The PDK used here is ASAP7 with modified .lib files: the timing, capacitance and power values were changed, while the .lef, .gds and wire RC files are unchanged. All results below are for the modified .lib, and differ from what the original PDK gives.

File: src/rtl/rhs2116_emu_pkg.sv
// Shared opcodes, FSM state type and fixed response words for the RHS2116 SPI responder.
`timescale 1ns/1ps

package rhs2116_emu_pkg;

    localparam logic [1:0] OP_CONVERT = 2'b00;
    localparam logic [1:0] OP_RSVD    = 2'b01;
    localparam logic [1:0] OP_WRITE   = 2'b10;
    localparam logic [1:0] OP_READ    = 2'b11;

    typedef enum logic {
        IDLE,
        SHIFT
    } spi_state_t;

    localparam logic [31:0] RESP_RSVD = 32'hDEAD0000;
    localparam logic [15:0] WR_ACK_HI = 16'hFFFF;

    // CONVERT answers with the channel nibble from the command above the running sample count.
    function automatic logic [31:0] convert_resp(input logic [3:0] chan, input logic [27:0] cnt);
        return {chan, cnt};
    endfunction

endpackage

File: src/rtl/rhs2116_spi_responder_pin_sync.sv
// Two-flop synchronizer for one asynchronous SPI pin, with rise/fall pulses taken against a third stage.
`timescale 1ns/1ps

module spi_pin_sync #(
    parameter logic RESET_VAL = 1'b0
) (
    input  logic clk_sys,
    input  logic rst,
    input  logic pin,
    output logic level,
    output logic rise,
    output logic fall
);

    logic [2:0] sync_q;

    always_ff @(posedge clk_sys or posedge rst) begin
        if (rst) begin
            sync_q <= {3{RESET_VAL}};
        end else begin
            sync_q <= {sync_q[1:0], pin};
        end
    end

    assign level = sync_q[1];
    assign rise  = sync_q[1] & ~sync_q[2];
    assign fall  = ~sync_q[1] & sync_q[2];

endmodule

File: src/rtl/rhs2116_spi_responder.sv
// SPI mode-1 slave emulating the RHS2116 sensor: 32-bit frames, one-frame-delayed responses.
// Optional macro RHS_EMU_ERRINJ_EN adds err_inject, which flips bit 0 of the next loaded response.
`timescale 1ns/1ps

module rhs2116_spi_responder
    import rhs2116_emu_pkg::*;
#(
    parameter int          FRAME_BITS = 32,
    parameter int          NUM_REGS   = 8,
    parameter logic [27:0] CNT_INIT   = 28'h0000000
) (
    input  logic        clk_sys,
    input  logic        rst,
    input  logic        cs_n,
    input  logic        sclk,
    input  logic        mosi,
    output logic        miso,
    output logic [31:0] cmd_data,
    output logic        cmd_valid,
    output logic        frame_abort,
    output logic [15:0] frame_cnt
`ifdef RHS_EMU_ERRINJ_EN
    ,
    input  logic        err_inject
`endif
);

    localparam int         AW        = (NUM_REGS > 1) ? $clog2(NUM_REGS) : 1;
    localparam logic [5:0] FULL_BITS = 6'(FRAME_BITS);

    logic cs_level, cs_rise, cs_fall;
    logic sclk_level, sclk_rise, sclk_fall;
    logic mosi_level, mosi_rise, mosi_fall;

    spi_pin_sync #(.RESET_VAL(1'b1)) u_sync_cs (
        .clk_sys (clk_sys),
        .rst     (rst),
        .pin     (cs_n),
        .level   (cs_level),
        .rise    (cs_rise),
        .fall    (cs_fall)
    );

    spi_pin_sync #(.RESET_VAL(1'b0)) u_sync_sclk (
        .clk_sys (clk_sys),
        .rst     (rst),
        .pin     (sclk),
        .level   (sclk_level),
        .rise    (sclk_rise),
        .fall    (sclk_fall)
    );

    spi_pin_sync #(.RESET_VAL(1'b0)) u_sync_mosi (
        .clk_sys (clk_sys),
        .rst     (rst),
        .pin     (mosi),
        .level   (mosi_level),
        .rise    (mosi_rise),
        .fall    (mosi_fall)
    );

    logic unused_sync;
    assign unused_sync = &{1'b0, cs_level, sclk_level, mosi_rise, mosi_fall};

    spi_state_t state, next_state;

    logic                      load_tx, shift_tx, shift_rx, exec_cmd, abort_cmd;
    logic [31:0]               tx_sreg, rx_sreg, pending_resp, new_resp, load_word;
    logic [5:0]                bit_cnt;
    logic [27:0]               sample_cnt;
    logic [NUM_REGS-1:0][15:0] reg_file;

    logic [1:0]    opcode;
    logic [7:0]    addr;
    logic [15:0]   wdata;
    logic          addr_ok;
    logic [AW-1:0] reg_idx;

    always_ff @(posedge clk_sys or posedge rst) begin
        if (rst) begin
            state <= IDLE;
        end else begin
            state <= next_state;
        end
    end

    always_comb begin
        next_state = state;
        case (state)
            IDLE:    if (cs_fall) next_state = SHIFT;
            SHIFT:   if (cs_rise) next_state = IDLE;
            default: next_state = IDLE;
        endcase
    end

    // A cs_n rise takes priority over any SCLK edge seen in the same cycle.
    always_comb begin
        load_tx   = 1'b0;
        shift_tx  = 1'b0;
        shift_rx  = 1'b0;
        exec_cmd  = 1'b0;
        abort_cmd = 1'b0;
        case (state)
            IDLE: begin
                load_tx = cs_fall;
            end
            SHIFT: begin
                if (cs_rise) begin
                    exec_cmd  = (bit_cnt == FULL_BITS);
                    abort_cmd = (bit_cnt != FULL_BITS);
                end else begin
                    shift_tx = sclk_rise;
                    shift_rx = sclk_fall;
                end
            end
            default: ;
        endcase
    end

    assign opcode  = rx_sreg[31:30];
    assign addr    = rx_sreg[23:16];
    assign wdata   = rx_sreg[15:0];
    assign addr_ok = ({24'd0, addr} < 32'(NUM_REGS));
    assign reg_idx = addr[AW-1:0];

    always_comb begin
        new_resp = RESP_RSVD;
        case (opcode)
            OP_CONVERT: new_resp = convert_resp(rx_sreg[19:16], sample_cnt);
            OP_WRITE:   new_resp = {WR_ACK_HI, wdata};
            OP_READ:    new_resp = addr_ok ? {16'h0000, reg_file[reg_idx]} : 32'h00000000;
            OP_RSVD:    new_resp = RESP_RSVD;
            default:    new_resp = RESP_RSVD;
        endcase
    end

`ifdef RHS_EMU_ERRINJ_EN
    logic err_armed;

    // A pulse coinciding with a load arms the flag for the following load.
    always_ff @(posedge clk_sys or posedge rst) begin
        if (rst) begin
            err_armed <= 1'b0;
        end else if (load_tx) begin
            err_armed <= err_inject;
        end else if (err_inject) begin
            err_armed <= 1'b1;
        end
    end

    assign load_word = pending_resp ^ {31'd0, err_armed};
`else
    assign load_word = pending_resp;
`endif

    // Executions happen in SHIFT and loads in IDLE, so a load always sees an already updated pending_resp.
    always_ff @(posedge clk_sys or posedge rst) begin
        if (rst) begin
            tx_sreg <= '0;
            rx_sreg <= '0;
            bit_cnt <= '0;
            miso    <= 1'b0;
        end else begin
            if (load_tx) begin
                tx_sreg <= load_word;
                bit_cnt <= '0;
                miso    <= 1'b0;
            end
            if (shift_tx) begin
                miso    <= tx_sreg[31];
                tx_sreg <= {tx_sreg[30:0], 1'b0};
            end
            if (shift_rx) begin
                rx_sreg <= {rx_sreg[30:0], mosi_level};
                if (bit_cnt != FULL_BITS) begin
                    bit_cnt <= bit_cnt + 6'd1;
                end
            end
            if (exec_cmd || abort_cmd) begin
                miso <= 1'b0;
            end
        end
    end

    always_ff @(posedge clk_sys or posedge rst) begin
        if (rst) begin
            cmd_data    <= '0;
            cmd_valid   <= 1'b0;
            frame_abort <= 1'b0;
            frame_cnt   <= '0;
        end else begin
            cmd_valid   <= exec_cmd;
            frame_abort <= abort_cmd;
            if (exec_cmd) begin
                cmd_data  <= rx_sreg;
                frame_cnt <= frame_cnt + 16'd1;
            end
        end
    end

    always_ff @(posedge clk_sys or posedge rst) begin
        if (rst) begin
            pending_resp <= '0;
            sample_cnt   <= CNT_INIT;
            reg_file     <= '0;
        end else if (exec_cmd) begin
            pending_resp <= new_resp;
            if (opcode == OP_CONVERT) begin
                sample_cnt <= sample_cnt + 28'd1;
            end
            if (opcode == OP_WRITE && addr_ok) begin
                reg_file[reg_idx] <= wdata;
            end
        end
    end

endmodule

File: config.mk
export PLATFORM = asap7
export DESIGN_NAME = rhs2116_spi_responder
export DESIGN_NICKNAME = d
export VERILOG_FILES = /design/src/rtl/rhs2116_emu_pkg.sv /design/src/rtl/rhs2116_spi_responder_pin_sync.sv /design/src/rtl/rhs2116_spi_responder.sv
export SDC_FILE = /design/constraint.sdc
export NUM_CORES = 1
export LEC_CHECK = 0
export ABC_AREA = 1
export BUFFER_PORTS_ARGS = -buffer_cell BUFx2_ASAP7_75t_R
export CAP_MARGIN = 20
export CORE_MARGIN = 1.5
export CORE_UTILIZATION = 24
export CORNER = TC
export DETAILED_ROUTE_END_ITERATION = 10
export GPL_ROUTABILITY_DRIVEN = 0
export SYNTH_ARGS = -nofsm -noshare
export SYNTH_HDL_FRONTEND = slang
export SYNTH_SLANG_ARGS = --single-unit
export TC_NLDM_LIB_FILES = /design/modified/asap7sc7p5t_AO_RVT_TT_nldm_211120.lib /design/modified/asap7sc7p5t_INVBUF_RVT_TT_nldm_220122.lib /design/modified/asap7sc7p5t_OA_RVT_TT_nldm_211120.lib /design/modified/asap7sc7p5t_SIMPLE_RVT_TT_nldm_211120.lib /design/modified/asap7sc7p5t_SEQ_RVT_TT_nldm_220123.lib
File: constraint.sdc
# times in ps, capacitances in fF
create_clock -name clk_sys -period 2750 [get_ports clk_sys]
set_input_delay 550 -clock clk_sys [delete_from_list [all_inputs] [get_ports clk_sys]]
set_output_delay 550 -clock clk_sys [all_outputs]
set_load 1 [all_outputs]
File: asap7_excerpts/config.mk
# From asap7/config.mk (excerpt)
# The design's config.mk overrides what is set with ?=.
export DONT_USE_CELLS          = *x1p*_ASAP7* *xp*_ASAP7*
export DONT_USE_CELLS          += SDF* ICG*
export PLACE_DENSITY ?= 0.60
export MIN_ROUTING_LAYER       ?= M2
export MIN_CLK_ROUTING_LAYER   ?= M4
export MAX_ROUTING_LAYER       ?= M7
File: asap7_excerpts/tech.lef
# From asap7/lef/asap7_tech_1x_201209.lef (excerpt)
LAYER M2
  TYPE ROUTING ;
  DIRECTION HORIZONTAL ;
  WIDTH 0.018 ;
  PITCH 0.045 0.036 ;
END M2
LAYER M3
  TYPE ROUTING ;
  DIRECTION VERTICAL ;
  PITCH 0.036 ;
  WIDTH 0.018 ;
END M3
LAYER M4
  TYPE ROUTING ;
  DIRECTION HORIZONTAL ;
  PITCH 0.048 ;
  WIDTH 0.024 ;
END M4
LAYER M5
  TYPE ROUTING ;
  DIRECTION VERTICAL ;
  PITCH 0.048 ;
  WIDTH 0.024 ;
END M5
LAYER M6
  TYPE ROUTING ;
  DIRECTION HORIZONTAL ;
  PITCH 0.064 ;
  WIDTH 0.032 ;
END M6
LAYER M7
  TYPE ROUTING ;
  DIRECTION VERTICAL ;
  PITCH 0.064 ;
  WIDTH 0.032 ;
  TYPE ROUTING ;
  DIRECTION VERTICAL ;
END M7
# From asap7/lef/asap7sc7p5t_28_R_1x_220121a.lef (excerpt)
SITE asap7sc7p5t
  CLASS CORE ;
  SIZE 0.054 BY 0.270 ;
END asap7sc7p5t
File: asap7_excerpts/setRC.tcl
# From asap7/setRC.tcl (excerpt)
# kohm/um and fF/um, for estimates until the routed wires are extracted.
set_layer_rc -layer M2 -resistance 4.62311E-02 -capacitance 1.84542E-01
set_layer_rc -layer M3 -resistance 3.63251E-02 -capacitance 1.53955E-01
set_layer_rc -layer M4 -resistance 2.03083E-02 -capacitance 1.89434E-01
set_layer_rc -layer M5 -resistance 1.93005E-02 -capacitance 1.71593E-01
set_layer_rc -layer M6 -resistance 1.18619E-02 -capacitance 1.76146E-01
set_layer_rc -layer M7 -resistance 1.25311E-02 -capacitance 1.47030E-01
set_wire_rc -signal -resistance 3.23151E-02 -capacitance 1.73323E-01
set_wire_rc -clock -resistance 5.13971E-02 -capacitance 1.44549E-01
File: asap7_excerpts/modified/cells.lib
/* modified .lib (not the original values) */
/* Excerpt of the modified library that the flow read. Cells: for some kinds of gate, the type with
   the most total area after synthesis of run 1. Some cells of the worst setup path after layout of
   run 1 are included. Delay tables are given for some arcs of that path, cut to the rows and
   columns near its slews and loads. Further tables are examples, with their first few index points
   only. Units and nominal conditions, the same in each file, are given once. Other cells,
   attributes and tables are omitted. */
/* /design/modified/asap7sc7p5t_AO_RVT_TT_nldm_211120.lib (modified) */
library (asap7sc7p5t_AO_RVT_TT_nldm_211120) {
  delay_model : table_lookup;
  capacitive_load_unit (1,ff);
  leakage_power_unit : "1pW";
  time_unit : "1ps";
  voltage_unit : "1V";
  nom_voltage : 0.7;
  lu_table_template (delay_template_7x7_x1) {
    variable_1 : input_net_transition;
    variable_2 : total_output_net_capacitance;
  }
  cell (AO21x1_ASAP7_75t_R) {
    area : 0.08748;
    leakage_power () {
      value : 115.266;
    }
    pin (Y) {
      direction : output;
      function : "(A1 * A2) + (B)";
      timing () {
        related_pin : "A1";
        timing_sense : positive_unate;
        timing_type : combinational;
        cell_rise (delay_template_7x7_x1) {
          index_1 ("5, 10, 20");
          index_2 ("0.72, 1.44, 2.88");
          values ( \
            "12.2848, 14.696, 19.0774", \
            "13.1011, 15.5111, 19.8885", \
            "14.6005, 17.0131, 21.3994" \
          );
        }
      }
    }
    pin (A1) {
      direction : input;
      capacitance : 0.533784;
    }
    pin (A2) {
      direction : input;
      capacitance : 0.547219;
    }
    pin (B) {
      direction : input;
      capacitance : 0.547908;
    }
  }
}
/* /design/modified/asap7sc7p5t_INVBUF_RVT_TT_nldm_220122.lib (modified) */
library (asap7sc7p5t_INVBUF_RVT_TT_nldm_211120) {
  lu_table_template (delay_template_7x7_x1) {
    variable_1 : input_net_transition;
    variable_2 : total_output_net_capacitance;
  }
  cell (BUFx2_ASAP7_75t_R) {
    area : 0.0729;
    leakage_power () {
      value : 162.347;
    }
    pin (Y) {
      direction : output;
      function : "A";
      timing () {
        related_pin : "A";
        timing_sense : positive_unate;
        timing_type : combinational;
        cell_rise (delay_template_7x7_x1) {
          index_1 ("20, 40");
          index_2 ("1.44, 2.88");
          values ( \
            "25.983, 29.8525", \
            "32.326, 36.3168" \
          );
        }
      }
    }
    pin (A) {
      direction : input;
      capacitance : 0.45948;
    }
  }
  cell (INVx1_ASAP7_75t_R) {
    area : 0.04374;
    leakage_power () {
      value : 57.2979;
    }
    pin (Y) {
      direction : output;
      function : "!A";
      timing () {
        related_pin : "A";
        timing_sense : negative_unate;
        timing_type : combinational;
        cell_rise (delay_template_7x7_x1) {
          index_1 ("40, 80");
          index_2 ("0.72, 1.44, 2.88");
          values ( \
            "16.4744, 21.7335, 29.6479", \
            "22.138, 29.5295, 40.6777" \
          );
        }
      }
    }
    pin (A) {
      direction : input;
      capacitance : 0.588932;
    }
  }
}
/* /design/modified/asap7sc7p5t_OA_RVT_TT_nldm_211120.lib (modified) */
library (asap7sc7p5t_OA_RVT_TT_nldm_211120) {
  lu_table_template (delay_template_7x7_x1) {
    variable_1 : input_net_transition;
    variable_2 : total_output_net_capacitance;
  }
  power_lut_template (power_template_7x7_x1) {
    variable_1 : input_transition_time;
    variable_2 : total_output_net_capacitance;
  }
  cell (OAI21x1_ASAP7_75t_R) {
    area : 0.11664;
    leakage_power () {
      value : 184.912;
    }
    pin (Y) {
      direction : output;
      function : "(!A1 * !A2) + (!B)";
      timing () {
        related_pin : "A1";
        timing_sense : negative_unate;
        timing_type : combinational;
        cell_rise (delay_template_7x7_x1) {
          index_1 ("5, 10");
          index_2 ("0.72, 1.44");
          values ( \
            "7.43875, 9.49061", \
            "8.53099, 10.6034" \
          );
        }
      }
      internal_power () {
        related_pin : "B";
        when : "(!A1 * A2)";
        rise_power (power_template_7x7_x1) {
          index_1 ("5, 10, 20");
          index_2 ("0.72, 1.44");
          values ( \
            "0.622229, 0.628912", \
            "0.604105, 0.616209", \
            "0.596229, 0.599766" \
          );
        }
      }
    }
    pin (A1) {
      direction : input;
      capacitance : 1.04566;
    }
    pin (A2) {
      direction : input;
      capacitance : 0.895347;
    }
    pin (B) {
      direction : input;
      capacitance : 1.17565;
    }
  }
}
/* /design/modified/asap7sc7p5t_SIMPLE_RVT_TT_nldm_211120.lib (modified) */
library (asap7sc7p5t_SIMPLE_RVT_TT_nldm_211120) {
  lu_table_template (delay_template_7x7_x1) {
    variable_1 : input_net_transition;
    variable_2 : total_output_net_capacitance;
  }
  power_lut_template (power_template_7x7_x1) {
    variable_1 : input_transition_time;
    variable_2 : total_output_net_capacitance;
  }
  cell (AND2x2_ASAP7_75t_R) {
    area : 0.08748;
    leakage_power () {
      value : 136.305;
    }
    pin (Y) {
      direction : output;
      function : "(A * B)";
      timing () {
        related_pin : "A";
        timing_sense : positive_unate;
        timing_type : combinational;
        cell_rise (delay_template_7x7_x1) {
          index_1 ("5, 10, 20");
          index_2 ("1.44, 2.88, 5.76");
          values ( \
            "24.527, 29.0497, 36.9076", \
            "26.0559, 30.565, 38.4531", \
            "28.9697, 33.4711, 41.3391" \
          );
        }
      }
    }
    pin (A) {
      direction : input;
      capacitance : 0.488159;
    }
    pin (B) {
      direction : input;
      capacitance : 0.531585;
    }
  }
  cell (NAND2x1_ASAP7_75t_R) {
    area : 0.08748;
    leakage_power () {
      value : 101.271;
    }
    pin (Y) {
      direction : output;
      function : "(!A) + (!B)";
      timing () {
        related_pin : "A";
        timing_sense : negative_unate;
        timing_type : combinational;
        cell_rise (delay_template_7x7_x1) {
          index_1 ("5, 10, 20");
          index_2 ("0.72, 1.44, 2.88");
          values ( \
            "12.9714, 16.6766, 23.9035", \
            "15.1156, 18.9425, 26.1453", \
            "19.6884, 23.4431, 30.7351" \
          );
        }
      }
    }
    pin (A) {
      direction : input;
      capacitance : 0.762441;
    }
    pin (B) {
      direction : input;
      capacitance : 0.762555;
    }
  }
  cell (NOR2x1_ASAP7_75t_R) {
    area : 0.08748;
    leakage_power () {
      value : 86.9866;
    }
    pin (Y) {
      direction : output;
      function : "(!A * !B)";
      timing () {
        related_pin : "A";
        timing_sense : negative_unate;
        timing_type : combinational;
        cell_rise (delay_template_7x7_x1) {
          index_1 ("5, 10");
          index_2 ("0.72, 1.44");
          values ( \
            "9.11622, 11.872", \
            "10.5931, 13.3707" \
          );
        }
      }
      internal_power () {
        related_pin : "B";
        rise_power (power_template_7x7_x1) {
          index_1 ("5, 10, 20");
          index_2 ("0.72, 1.44, 2.88");
          values ( \
            "0.25317, 0.258132, 0.261697", \
            "0.245144, 0.252778, 0.254896", \
            "0.239632, 0.243701, 0.24822" \
          );
        }
      }
    }
    pin (A) {
      direction : input;
      capacitance : 0.690938;
    }
    pin (B) {
      direction : input;
      capacitance : 0.701854;
    }
  }
  cell (OR3x1_ASAP7_75t_R) {
    area : 0.08748;
    leakage_power () {
      value : 119.532;
    }
    pin (Y) {
      direction : output;
      function : "(A) + (B) + (C)";
      timing () {
        related_pin : "A";
        timing_sense : positive_unate;
        timing_type : combinational;
        cell_rise (delay_template_7x7_x1) {
          index_1 ("5, 10, 20");
          index_2 ("0.72, 1.44");
          values ( \
            "13.8369, 17.0196", \
            "15.5796, 18.7563", \
            "18.5696, 21.754" \
          );
        }
      }
    }
    pin (A) {
      direction : input;
      capacitance : 0.538273;
    }
    pin (B) {
      direction : input;
      capacitance : 0.503286;
    }
    pin (C) {
      direction : input;
      capacitance : 0.503547;
    }
  }
  cell (TIEHIx1_ASAP7_75t_R) {
    area : 0.04374;
    leakage_power () {
      value : 0.806686;
    }
    pin (H) {
      direction : output;
      function : "1";
    }
  }
  cell (XOR2x2_ASAP7_75t_R) {
    area : 0.16038;
    leakage_power () {
      value : 275.189;
    }
    pin (Y) {
      direction : output;
      function : "(A * !B) + (!A * B)";
      timing () {
        related_pin : "A";
        timing_sense : positive_unate;
        timing_type : combinational;
        when : "!B";
        cell_rise (delay_template_7x7_x1) {
          index_1 ("5, 10, 20");
          index_2 ("1.44, 2.88");
          values ( \
            "16.1261, 18.861", \
            "16.9706, 19.7037", \
            "18.5365, 21.2568" \
          );
        }
      }
    }
    pin (A) {
      direction : input;
      capacitance : 0.782711;
    }
    pin (B) {
      direction : input;
      capacitance : 0.826226;
    }
  }
}
/* /design/modified/asap7sc7p5t_SEQ_RVT_TT_nldm_220123.lib (modified) */
library (asap7sc7p5t_SEQ_RVT_TT_nldm_220123) {
  lu_table_template (delay_template_7x7) {
    variable_1 : input_net_transition;
    variable_2 : total_output_net_capacitance;
  }
  power_lut_template (passive_power_template_7x1) {
    variable_1 : input_transition_time;
  }
  cell (DFFASRHQNx1_ASAP7_75t_R) {
    area : 0.37908;
    leakage_power () {
      value : 427.061;
    }
    pin (QN) {
      direction : output;
      function : "IQN";
      timing () {
        related_pin : "CLK";
        timing_sense : non_unate;
        timing_type : rising_edge;
        cell_fall (delay_template_7x7) {
          index_1 ("10, 20, 40");
          index_2 ("2.88, 5.76");
          values ( \
            "62.0509, 74.1371", \
            "65.0756, 77.1639", \
            "70.1765, 82.2685" \
          );
        }
      }
    }
    pin (CLK) {
      direction : input;
      capacitance : 0.416609;
      internal_power () {
        when : "(!D * !RESETN * !SETN * !QN)";
        rise_power (passive_power_template_7x1) {
          index_1 ("5, 10, 20");
          values ( \
            "0.523347, 0.517652, 0.508087" \
          );
        }
      }
    }
    pin (D) {
      direction : input;
      capacitance : 0.505511;
    }
    pin (RESETN) {
      direction : input;
      capacitance : 0.665811;
    }
    pin (SETN) {
      direction : input;
      capacitance : 0.971505;
    }
    ff (IQN,IQNN) {
      clear : "!SETN";
      clocked_on : "CLK";
      next_state : "!D";
      preset : "!RESETN";
    }
  }
}
# results with the modified .lib
* Use of the excerpt's cells after synthesis of run 1 *
cells by type
  library cell      count  area of all instances (um^2)
  DFFASRHQNx1       318    120.547
  OAI21x1           314    36.625
  NOR2x1            253    22.132
  AO21x1            214    18.721
  INVx1             304    13.297
  NAND2x1           85     7.436
  XOR2x2            40     6.415
  BUFx2             69     5.030
  AND2x2            10     0.875
  OR3x1             3      0.262
  TIEHIx1           1      0.044
  other types (27)  201    26.871
  total             1,812  258.256

* Cell delays on the worst setup path of the routed design of run 1 *
Extracted parasitics: loads include the wires, and delays are computed at the effective capacitance, not at the whole load.

start of the path
  path kind = register to output
  clock arrival at the launching flip-flop = 103.7 ps

arc by arc
  library cell  timing arc  edges         input wire delay (ps)  input transition (ps)  fanout  output load (fF)  cell delay (ps)
  DFFASRHQNx1   CLK to QN   rise to fall  0.0                    17.1                   5       3.96              68.5
  INVx1         A to Y      fall to rise  0.5                    42.3                   2       1.49              22.4
  BUFx2         A to Y      rise to rise  0.1                    25.5                   1       1.80              28.6

at the end point
  data arrival time = 224.1 ps
  required time = 2,200.0 ps
  path slack = 1,975.9 ps

# results with the modified .lib
==> metrics.md, run 1 <==
| Metric | Value |
|---|---|
| Status | complete, no violations |
| Post-layout min period | ~770 ps |
| Setup TNS | 0 ps |
| Worst flop-to-flop path startpoint | rx_sreg[31]$_DFFE_PP0P_ |
| Internal Pwr Total | 244 uW |
| Register area share after synthesis | 46.7% |
| Die ar. | 0.00128 mm2 |
| Power per cell area | ~1100 mW/mm2 |
| Final instance area | 283 um2 |
| CTS Buf Count | 21 |
| Top FF cell, synth | DFFASRHQNx1 |
| Mapped cell area | around 260 um2 |
| HPWL after detailed placement | 3490 um |
| Post-DP Area | between 200 and 300 um2 |
| Comb power frac | under 10% |
| Setup crit start | frame_cnt[12]$_DFFE_PP0P_ |
| Worst-Skew Late Latency | 105 ps |
| Hold Crit Class | flip-flop to flip-flop |
| CP Depth | 2 |
| Delay of the slowest critical-path stage | 68 ps |
| Max_cap viols | 0 |
| Compound-gate portion of the synthesized area | between 20% and 30% |
| Depth of the worst register-to-register path | 6 |
| CP required | 2200 ps |
| Setup violators final | 0 |
| Area Overhead vs Synth | 9.62% |
| Avg Vias per Cell | 6.61 |
| Synth cell types | 38 |
| Worst-path cell chain | INVx1, BUFx2 |
| Clock Pin Slew Worst Setup and Hold Paths | 17 ps |
| RSZ-0062 raised after global routing | no |
| Postcts setup bufs | 0 |
| Net Sw Frac | 20.5% |
| FF-to-FF End | reg_file[110]$_DFFE_PP0P_ |
| Die X | 35.8 um |
| Slowest CP cell | DFFASRHQNx1 |
| Total track usage | 4.89% |
| Initial Util | 24.1% |
| Worst path top cell family by delay | flip-flops |
| Cell Rows | 121 |
| Vias in the first global route | around 14000 |
| Synthesized instance count | 1812 |
| Post-synthesis simple-gate area fraction | 13.9% |
| Clock root cell | BUFx8 |
| Tightest Pin Transition | 313 ps |
| Peak supply drop | 0.00106 V |
| ANT cells | 0 |
| H-tree depth | 1 |
| Clock Sink Count | 318 |
| Initial DRC Count | 328 |
| Setup Skew | 9.27 ps |
| Crit Path Category | flip-flop to output port |
| Max Fclk | 1290 MHz |
| CTS tree | done |
| DIE HEIGHT | 35.8 um |
| Final ANT Viol Nets | 0 |
| Average wire per standard cell | 2.16 um |
| Fin. Hold Viols | 0 |
| Avg Synthesized Cell Area | 0.143 um2 |
| Sw power | 62.8 uW |
| CTS Buffer Depth | 3 |
| FF+latch count, synth | 318 |
| Worst hold slack | 42.3 ps |
| Resized cells post-CTS | 0 |
| Top cells by area, synth | DFFASRHQNx1 (47%), OAI21x1 (14%), NOR2x1 (8.6%) |
| Headroom to the max-slew limit | about 2.0% |
| Syn. warnings | 1 |
| R2R Setup Slk | 2181 ps |
| CORE AREA | 0.00107 mm2 |
| Pin count of the biggest net entering global routing | about 110 |
| Adder-cell share of the synthesized area | 0% |
| Critical path startpoint category | flip-flop |
| Synth top area share | between 40% and 50% |
| Fin. max-slew vios | 0 |
| Critical Path AT | 224 ps |
| Layout Nets | 2107 |
| Dominant cell type by area after synthesis | DFFASRHQNx1 |
| IO Port Bufs | between 50 and 60 |
| Routed vias | between 15000 and 20000 |
| Routed WL | approximately 5200 um |
| Commonest cells post-synth | DFFASRHQNx1 (318), OAI21x1 (314), INVx1 (304) |
| XOR/XNOR Fraction of Synth Area | 2.55% |
| Final Cycle Share | 28.2% |
| GR Overflow Total | 0 |
| Largest family of logic cells by synthesized area | compound AO/OA/AOI/OAI gates |
| Design Power | 307 uW |
| First-pass GRT wire length | 8140 um |
| Pleak | 0.247 uW |
| Ys async rst share | 100% |
| Clock power frac | 44.2% |
| Part of the power in registers | 51.4% |
| CP Buf/Inv Count | 2 |
| DRC Markers | 0 |
| Drt pass-1 iters | 4 |
| Crit path to | frame_cnt[12] |
| Most common cell in the netlist | DFFASRHQNx1 |
| Critical Path Sink Type | output port |
| Ratio of cells with drive above 1 in the final layout | 10.7% |
| Hold Buf Count CTS | 0 |
| Max FO, Critical Path | 5 |
| Boundary Pins | 56 |
==> layout make-up <==
class | count | area, um2
fillers | 4713 | 788
multi-input cells | 1062 | 111
inverters | 314 | 14.0
tie cells | 318 | 13.9
clock inverters | 8 | 0.816
well taps | 303 | 8.84
clock buffers | 29 | 8.15
flip-flops and latches | 318 | 121
repair buffers | 67 | 5.41
==> power groups by stage <==
stage | clock network (uW) | registers (uW) | logic, uW
finish | 135 | 158 | 13.5
global route | 141 | 158 | 14.6
CTS | 137 | 158 | 13.6
detailed placement | 0 | 162 | 13.5
global placement | 0 | 162 | 13.5
floorplan | 0 | 157 | 17.3
==> worst min path at each step <==
stage | from | end | slack (ps) | depth (start not counted)
floorplan | u_sync_cs.sync_q[0]$_DFF_PP1_ | u_sync_cs.sync_q[1]$_DFF_PP1_ | 42 | 1
global route | u_sync_mosi.sync_q[0]$_DFF_PP0_ | u_sync_mosi.sync_q[1]$_DFF_PP0_ | 44 | 1
global placement | u_sync_mosi.sync_q[0]$_DFF_PP0_ | u_sync_mosi.sync_q[1]$_DFF_PP0_ | 43 | 1
finish | u_sync_mosi.sync_q[0]$_DFF_PP0_ | u_sync_mosi.sync_q[1]$_DFF_PP0_ | 42 | 1
detailed placement | u_sync_mosi.sync_q[0]$_DFF_PP0_ | u_sync_mosi.sync_q[1]$_DFF_PP0_ | 43 | 1
CTS | u_sync_mosi.sync_q[0]$_DFF_PP0_ | u_sync_mosi.sync_q[1]$_DFF_PP0_ | 43 | 1
==> cell usage in the layout (no fill, tap or decap), types with 21 or more instances in the layout <==
cell type,n
DFFASRHQNx1,318
TIEHIx1,318
OAI21x1,314
INVx1,302
NOR2x1,253
AO21x1,214
NAND2x1,85
BUFx2,56
XOR2x2,40
OA21x2,39
AO22x1,23
AOI21x1,21
==> flip-flops by register name (all words and copies together) (netlist names) <==
name                flops
reg_file              128
load_word              32
u_sync_cs.sync_q        3
cmd_valid               1
u_sync_mosi.sync_q      2
rx_sreg                32
sample_cnt             28
frame_abort             1
cmd_data               32
frame_cnt              16
u_sync_sclk.sync_q      3
bit_cnt                 6
state                   1
miso                    1
tx_sreg                32
==> stage by stage <==
stage | utilization, % | setup WS, ps | std cells
after floorplan | - | 1083 | 2129
after global placement | 25.6 | 1977 | 2382
after detailed placement | 25.6 | 1976 | 2382
after CTS | 26.4 | 1967 | 2419
after global routing | 26.4 | 1958 | 2419
final | 26.4 | 1976 | 2419
==> layer usage <==
metal  wire, um  global-route usage, %
M2         2160                   11.9
M3         2690                   10.4
M4          321                  0.804
M5           67                  0.506
M6            0                      0
M7            0                      0
==> logic make-up (layout without fill, tap and decap cells) <==
family / after synthesis / in the layout
AND/OR/NAND/NOR: 380 / 380
XOR/XNOR: 41 / 41
AO/OA/AOI/OAI: 641 / 641
buffers and inverters: 431 / 418
other: 1 / 318
flip-flops: 318 / 318
Power figures use the tool's default switching activity.
==> run 2, diff against run 1 <==
==> constraint.sdc (replaced) <==
# times in ps, capacitances in fF
create_clock -name clk_sys -period 690 [get_ports clk_sys]
set_input_delay 138 -clock clk_sys [delete_from_list [all_inputs] [get_ports clk_sys]]
set_output_delay 138 -clock clk_sys [all_outputs]
set_load 1 [all_outputs]
# results with the modified .lib
==> metrics.md, run 2 (same netlist as run 1, synthesis figures left out) <==
| Metric | Value |
|---|---|
| Status | complete, no violations (unchanged) |
| Clock Pin Slew Worst Setup and Hold Paths | 17 ps (about the same) |
| Area Overhead vs Synth | 9.39% (was 9.62%) |
| # fillers | 4763 (was 4713) |
| CP required | 782 ps (was 2200 ps) |
| CTS Buf Count | 21 (unchanged) |
| Worst-Skew Late Latency | 106 ps (was 105 ps) |
| Final Cycle Share | 64.4% |
| Pin count of the biggest net entering global routing | 100 (was 105) |
| Peak supply drop | 0.00422 V (was 0.00106 V) |
| Die X | 35.8 um (unchanged) |
| Final non-filler cell total | 2422 (was 2419) |
| Hold Buf Count CTS | 0 (unchanged) |
| CORE AREA | 0.00107 mm2 (unchanged) |
| Cell Rows | 121 (unchanged) |
| Power per cell area | 4190 mW/mm2 (was 1080 mW/mm2) |
| DIE HEIGHT | 35.8 um (unchanged) |
| CTS tree | done (unchanged) |
| RSZ-0062 raised after global routing | no (unchanged) |
| Largest register FFs | 128 (unchanged) |
| Initial Util | 24.1% (unchanged) |
| Resized cells post-CTS | 0 (unchanged) |
| Total track usage | 5.01% (was 4.89%) |
| IO Port Bufs | 55 (unchanged) |
| Drt pass-1 iters | 4 (unchanged) |
| Headroom to the max-slew limit | 18.3% (was 2.05%) |
| Clock Sink Count | 318 (unchanged) |
| Average wire per standard cell | 2.22 um (was 2.16 um) |
| Setup Skew | 9.92 ps (was 9.27 ps) |
| H-tree depth | 1 (unchanged) |
| Avg Vias per Cell | 6.69 (was 6.61) |
| Clock root cell | BUFx8 (unchanged) |
| Tightest Pin Transition | 261 ps (was 313 ps) |
| Pleak | 0.246 uW (was 0.247 uW) |
| Setup violators final | 0 (unchanged) |
| Ratio of cells with drive above 1 in the final layout | 10.8% (was 10.7%) |
| Critical Path AT | 536 ps (was 224 ps) |
| ANT cells | 0 (unchanged) |
| Boundary Pins | 56 (unchanged) |
| Post-layout min period | 444 ps |
| Crit Path Category | flip-flop to flip-flop (was flip-flop to output port) |
| Fin. Hold Viols | 0 (unchanged) |
| Hold Crit Class | input port to flip-flop (was flip-flop to flip-flop) |
| Layout Nets | 2110 (was 2107) |
| Postcts setup bufs | 0 (unchanged) |
| Placed cell count | 2385 (was 2382) |
| First-pass GRT wire length | 8290 um (was 8140 um) |
| Initial DRC Count | 416 (was 328) |
| Die ar. | 0.00128 mm2 (unchanged) |
| Max_cap viols | 0 (unchanged) |
| Critical path startpoint category | flip-flop (unchanged) |
| Max FO, Critical Path | 30 (was 5) |
| Routed WL | 5370 um (was 5230 um) |
| Routed vias | 16200 (was 16000) |
| Most frequent cells in the layout | DFFASRHQNx1 (318), TIEHIx1 (318), OAI21x1 (314) (unchanged) |
| Critical Path Sink Type | flip-flop (was output port) |
| Setup TNS | 0 ps (unchanged) |
| GR Overflow Total | 0 (unchanged) |
| Reg area | 121 um2 (unchanged) |
| CTS Buffer Depth | 3 (unchanged) |
| Area occupied by multi-input gates | 111 um2 (unchanged) |
| Final ANT Viol Nets | 0 (unchanged) |
| DRC Markers | 0 (unchanged) |
| Top reg by flops | reg_file (unchanged) |
| Fin. max-slew vios | 0 (unchanged) |
| Vias in the first global route | 14500 (was 14400) |
| HPWL after detailed placement | 3590 um (was 3490 um) |
| Max Fclk | 2250 MHz |
[run 2: changes by cell type in the layout (fill, tap and decap cells not counted), sizes merged]
| cell | before | now |
|---|---|---|
| BUF | 96 | 98 |
| INV | 321 | 323 |
| CKINVDC | 1 | 0 |
[run 2: final cells by class]
| type | instances | area share [%] |
|---|---|---|
| Clock buffer | 28 | 2.60 |
| Tie cell | 318 | 4.92 |
| Timing Repair Buffer | 70 | 2.03 |
| Inverter | 314 | 4.98 |
| Clock inverter | 9 | 0.227 |
| Tap cell | 303 | 3.13 |
| Multi-Input combinational cell | 1062 | 39.4 |
| Sequential cell | 318 | 42.7 |
[run 2: worst max-delay path, cell delays in order (launching register included)]
cell         delay, ps
DFFASRHQNx1         64
NAND2x2             25
NOR2x2              27
INVx3               21
NOR2x2              63
NAND3x1            183
OAI21x1             18
[run 2: worst paths after layout]
path	startpoint	to	slack [ps]	cells after the start
setup / recovery	u_sync_cs.sync_q[2]$_DFF_PP1_	reg_file[32]$_DFFE_PP0P_	246	6
hold / removal	cs_n	u_sync_cs.sync_q[0]$_DFF_PP1_	38	1
setup reg to reg	u_sync_cs.sync_q[2]$_DFF_PP1_	reg_file[32]$_DFFE_PP0P_	246	6
hold reg to reg	u_sync_mosi.sync_q[0]$_DFF_PP0_	u_sync_mosi.sync_q[1]$_DFF_PP0_	42	1
max in group asynchronous	rst	reg_file[112]$_DFFE_PP0P_	414	3
min in group asynchronous	rst	cmd_data[9]$_DFFE_PP0P_	57	2
[run 2: stage by stage]
step	area, um2	power [uW]	hold slack, ps	utilization [%]	setup slack, ps
floorplan	272	693	42.4	-	176
global placement	275	699	43.4	25.6	272
finish	283	1180	38.3	26.4	246
detailed placement	275	700	43.1	25.6	270
global route	283	1210	33.4	26.4	239
CTS	283	1190	33.5	26.4	261
[run 2: routing by layer]
layer	global-route usage [%]	wire, um	vias up
M1	-	-	6015
M2	12.8	2250	9447
M3	10.3	2680	673
M4	0.750	347	73
M5	0.490	91	0
M6	0	0	0
M7	0	0	-
[run 2: where the power goes]
part	switching, uW	leakage (uW)	internal (uW)
logic	40.0	0.165	12.5
registers	24.6	0.0665	606
clock network	185	0.0142	315
total	250	0.246	934
==> run 3, diff against run 2 <==
==> constraint.sdc (replaced) <==
# times in ps, capacitances in fF
create_clock -name clk_sys -period 470 [get_ports clk_sys]
set_input_delay 94 -clock clk_sys [delete_from_list [all_inputs] [get_ports clk_sys]]
set_output_delay 94 -clock clk_sys [all_outputs]
set_load 1 [all_outputs]
# results with the modified .lib
==> metrics.md, run 3 (same netlist as run 1, synthesis figures left out) <==
| Metric | Value |
|---|---|
| Status | complete, no violations (unchanged) |
| Finished Core Util | 26.7% (was 26.4%) |
| H-tree depth | 1 (unchanged) |
| Most frequent cells in the layout | DFFASRHQNx1 (318), TIEHIx1 (318), OAI21x1 (314) (unchanged) |
| Peak supply drop | 0.00535 V (was 0.00422 V) |
| Setup Skew | 11.5 ps (was 9.92 ps) |
| Pleak | 0.254 uW (was 0.246 uW) |
| RSZ-0062 raised after global routing | no (unchanged) |
| Clock root cell | BUFx8 (unchanged) |
| Final non-filler cell total | 2456 (was 2422) |
| Area Overhead vs Synth | 10.7% (was 9.39%) |
| GR M4 Demand/Resource | 0.861% (was 0.750%) |
| Total track usage | 5.02% (was 5.01%) |
| CP required | 563 ps (was 782 ps) |
| Routed vias | 16400 (was 16200) |
| Vias in the first global route | 14500 (about the same) |
| Area occupied by multi-input gates | 111 um2 (unchanged) |
| Max FO, Critical Path | 85 (was 30) |
| Avg Vias per Cell | 6.69 (about the same) |
| CTS tree | done (unchanged) |
| Boundary Pins | 56 (unchanged) |
| Clock Pin Slew Worst Setup and Hold Paths | 18 ps (was 17 ps) |
| Crit Path Category | flip-flop to flip-flop (unchanged) |
| ANT cells | 0 (unchanged) |
| Drt pass-1 iters | 4 (unchanged) |
| Fin. Hold Viols | 0 (unchanged) |
| Hold Crit Class | input port to asynchronous set/reset pin (was input port to flip-flop) |
| Initial DRC Count | 349 (was 416) |
| Reg area | 121 um2 (unchanged) |
| Critical Path AT | 484 ps (was 536 ps) |
| Placed cell count | 2414 (was 2385) |
| Average wire per standard cell | 2.20 um (was 2.22 um) |
| Final Cycle Share | 83.1% (was 64.4%) |
| Die ar. | 0.00128 mm2 (unchanged) |
| Top reg by flops | reg_file (unchanged) |
| Worst-Skew Late Latency | 109 ps (was 106 ps) |
| GR Overflow Total | 0 (unchanged) |
| R2R Setup Slk | 80 ps (was 246 ps) |
| Critical Path Sink Type | flip-flop (unchanged) |
| Fin. max-slew vios | 0 (unchanged) |
| Tightest Pin Transition | 244 ps (was 261 ps) |
| Setup violators final | 0 (unchanged) |
| Ratio of cells with drive above 1 in the final layout | 12.2% (was 10.8%) |
| Max Fclk | 2560 MHz (was 2250 MHz) |
| # fillers | 4731 (was 4763) |
| Clock Sink Count | 318 (unchanged) |
| Post-layout min period | 390 ps (was 444 ps) |
| CTS Buffer Depth | 3 (unchanged) |
| HPWL after detailed placement | 3800 um (was 3590 um) |
| GR Util M3 | 10.5% (was 10.3%) |
| Die X | 35.8 um (unchanged) |
| DRC Markers | 0 (unchanged) |
| CTS Buf Count | 22 (was 21) |
| Headroom to the max-slew limit | 23.9% (was 18.3%) |
| IO Port Bufs | 55 (unchanged) |
| Cell Rows | 121 (unchanged) |
| Critical path startpoint category | flip-flop (unchanged) |
| GRT busiest layer | M2 (unchanged) |
| Pin count of the biggest net entering global routing | 102 (was 100) |
| First-pass GRT wire length | 8330 um (was 8290 um) |
| Setup TNS | 0 ps (unchanged) |
| Routed WL | 5410 um (was 5370 um) |
| Max_cap viols | 0 (unchanged) |
| Layout Nets | 2143 (was 2110) |
| Routing usage on M2 | 12.5% (was 12.8%) |
| CORE AREA | 0.00107 mm2 (unchanged) |
| Final ANT Viol Nets | 0 (unchanged) |
| DIE HEIGHT | 35.8 um (unchanged) |
| Power per cell area | 6190 mW/mm2 (was 4190 mW/mm2) |
| Initial Util | 24.1% (unchanged) |
| Postcts setup bufs | 0 (unchanged) |
| Largest register FFs | 128 (unchanged) |
-- run 3: repair_timing --
item	CTS	global route
endpoints found under the setup margin	0	0
resized for setup	0	0
hold buffers	3	0
endpoints found under the hold margin	3	0
-- run 3: power by group --
part           internal, uW  total (uW)  switching (uW)  leakage (uW)
clock network           486         763             277        0.0150
logic                  21.4        81.2            59.6         0.172
registers               890         927            36.8        0.0665
total                  1400        1770             373         0.254
-- run 3: final timing paths --
check	start	to	cells past startpoint
hold / removal	rst	cmd_data[13]$_DFFE_PP0P_	2
min in group clk_sys	cs_n	u_sync_cs.sync_q[0]$_DFF_PP1_	2
hold reg to reg	u_sync_mosi.sync_q[0]$_DFF_PP0_	u_sync_mosi.sync_q[1]$_DFF_PP0_	1
setup / recovery	rx_sreg[16]$_DFFE_PP0P_	reg_file[34]$_DFFE_PP0P_	4
setup reg to reg	rx_sreg[16]$_DFFE_PP0P_	reg_file[34]$_DFFE_PP0P_	4
max in group asynchronous	rst	reg_file[1]$_DFFE_PP0P_	3
-- run 3: routing by layer --
metal	up-vias	routed length, um	share of wire (%)
M3	701	2730	50
M5	0	94	1.7
M1	6082	-	-
M6	0	0	0
M2	9571	2230	41
M7	-	0	0
M4	78	364	6.7
-- run 3: stage by stage --
stage | hold slack [ps] | setup slack, ps | total power [uW] | cell area (um2)
after global routing | 4.90 | 78.4 | 1810 | 286
after CTS | 7.49 | 110 | 1780 | 286
after detailed placement | 45.3 | 111 | 1030 | 277
final | 7.71 | 79.5 | 1770 | 286
after global placement | 44.4 | 112 | 1030 | 277
after floorplan | 42.4 | 0.343 | 1020 | 272
-- run 3: cell type report --
class	count	area share, %
well taps	303	3.09
flip-flops and latches	318	42.2
clock inverters	7	0.280
tie cells	318	4.86
inverters	314	4.92
repair buffers	102	2.99
clock buffers	32	2.73
multi-input cells	1062	39.0
-- run 3: critical path, stage by stage, from the launching register on --
cell	delay, ps
DFFASRHQNx1	61
BUFx6f	46
AND2x2	75
NAND3x1	119
OAI21x1	18
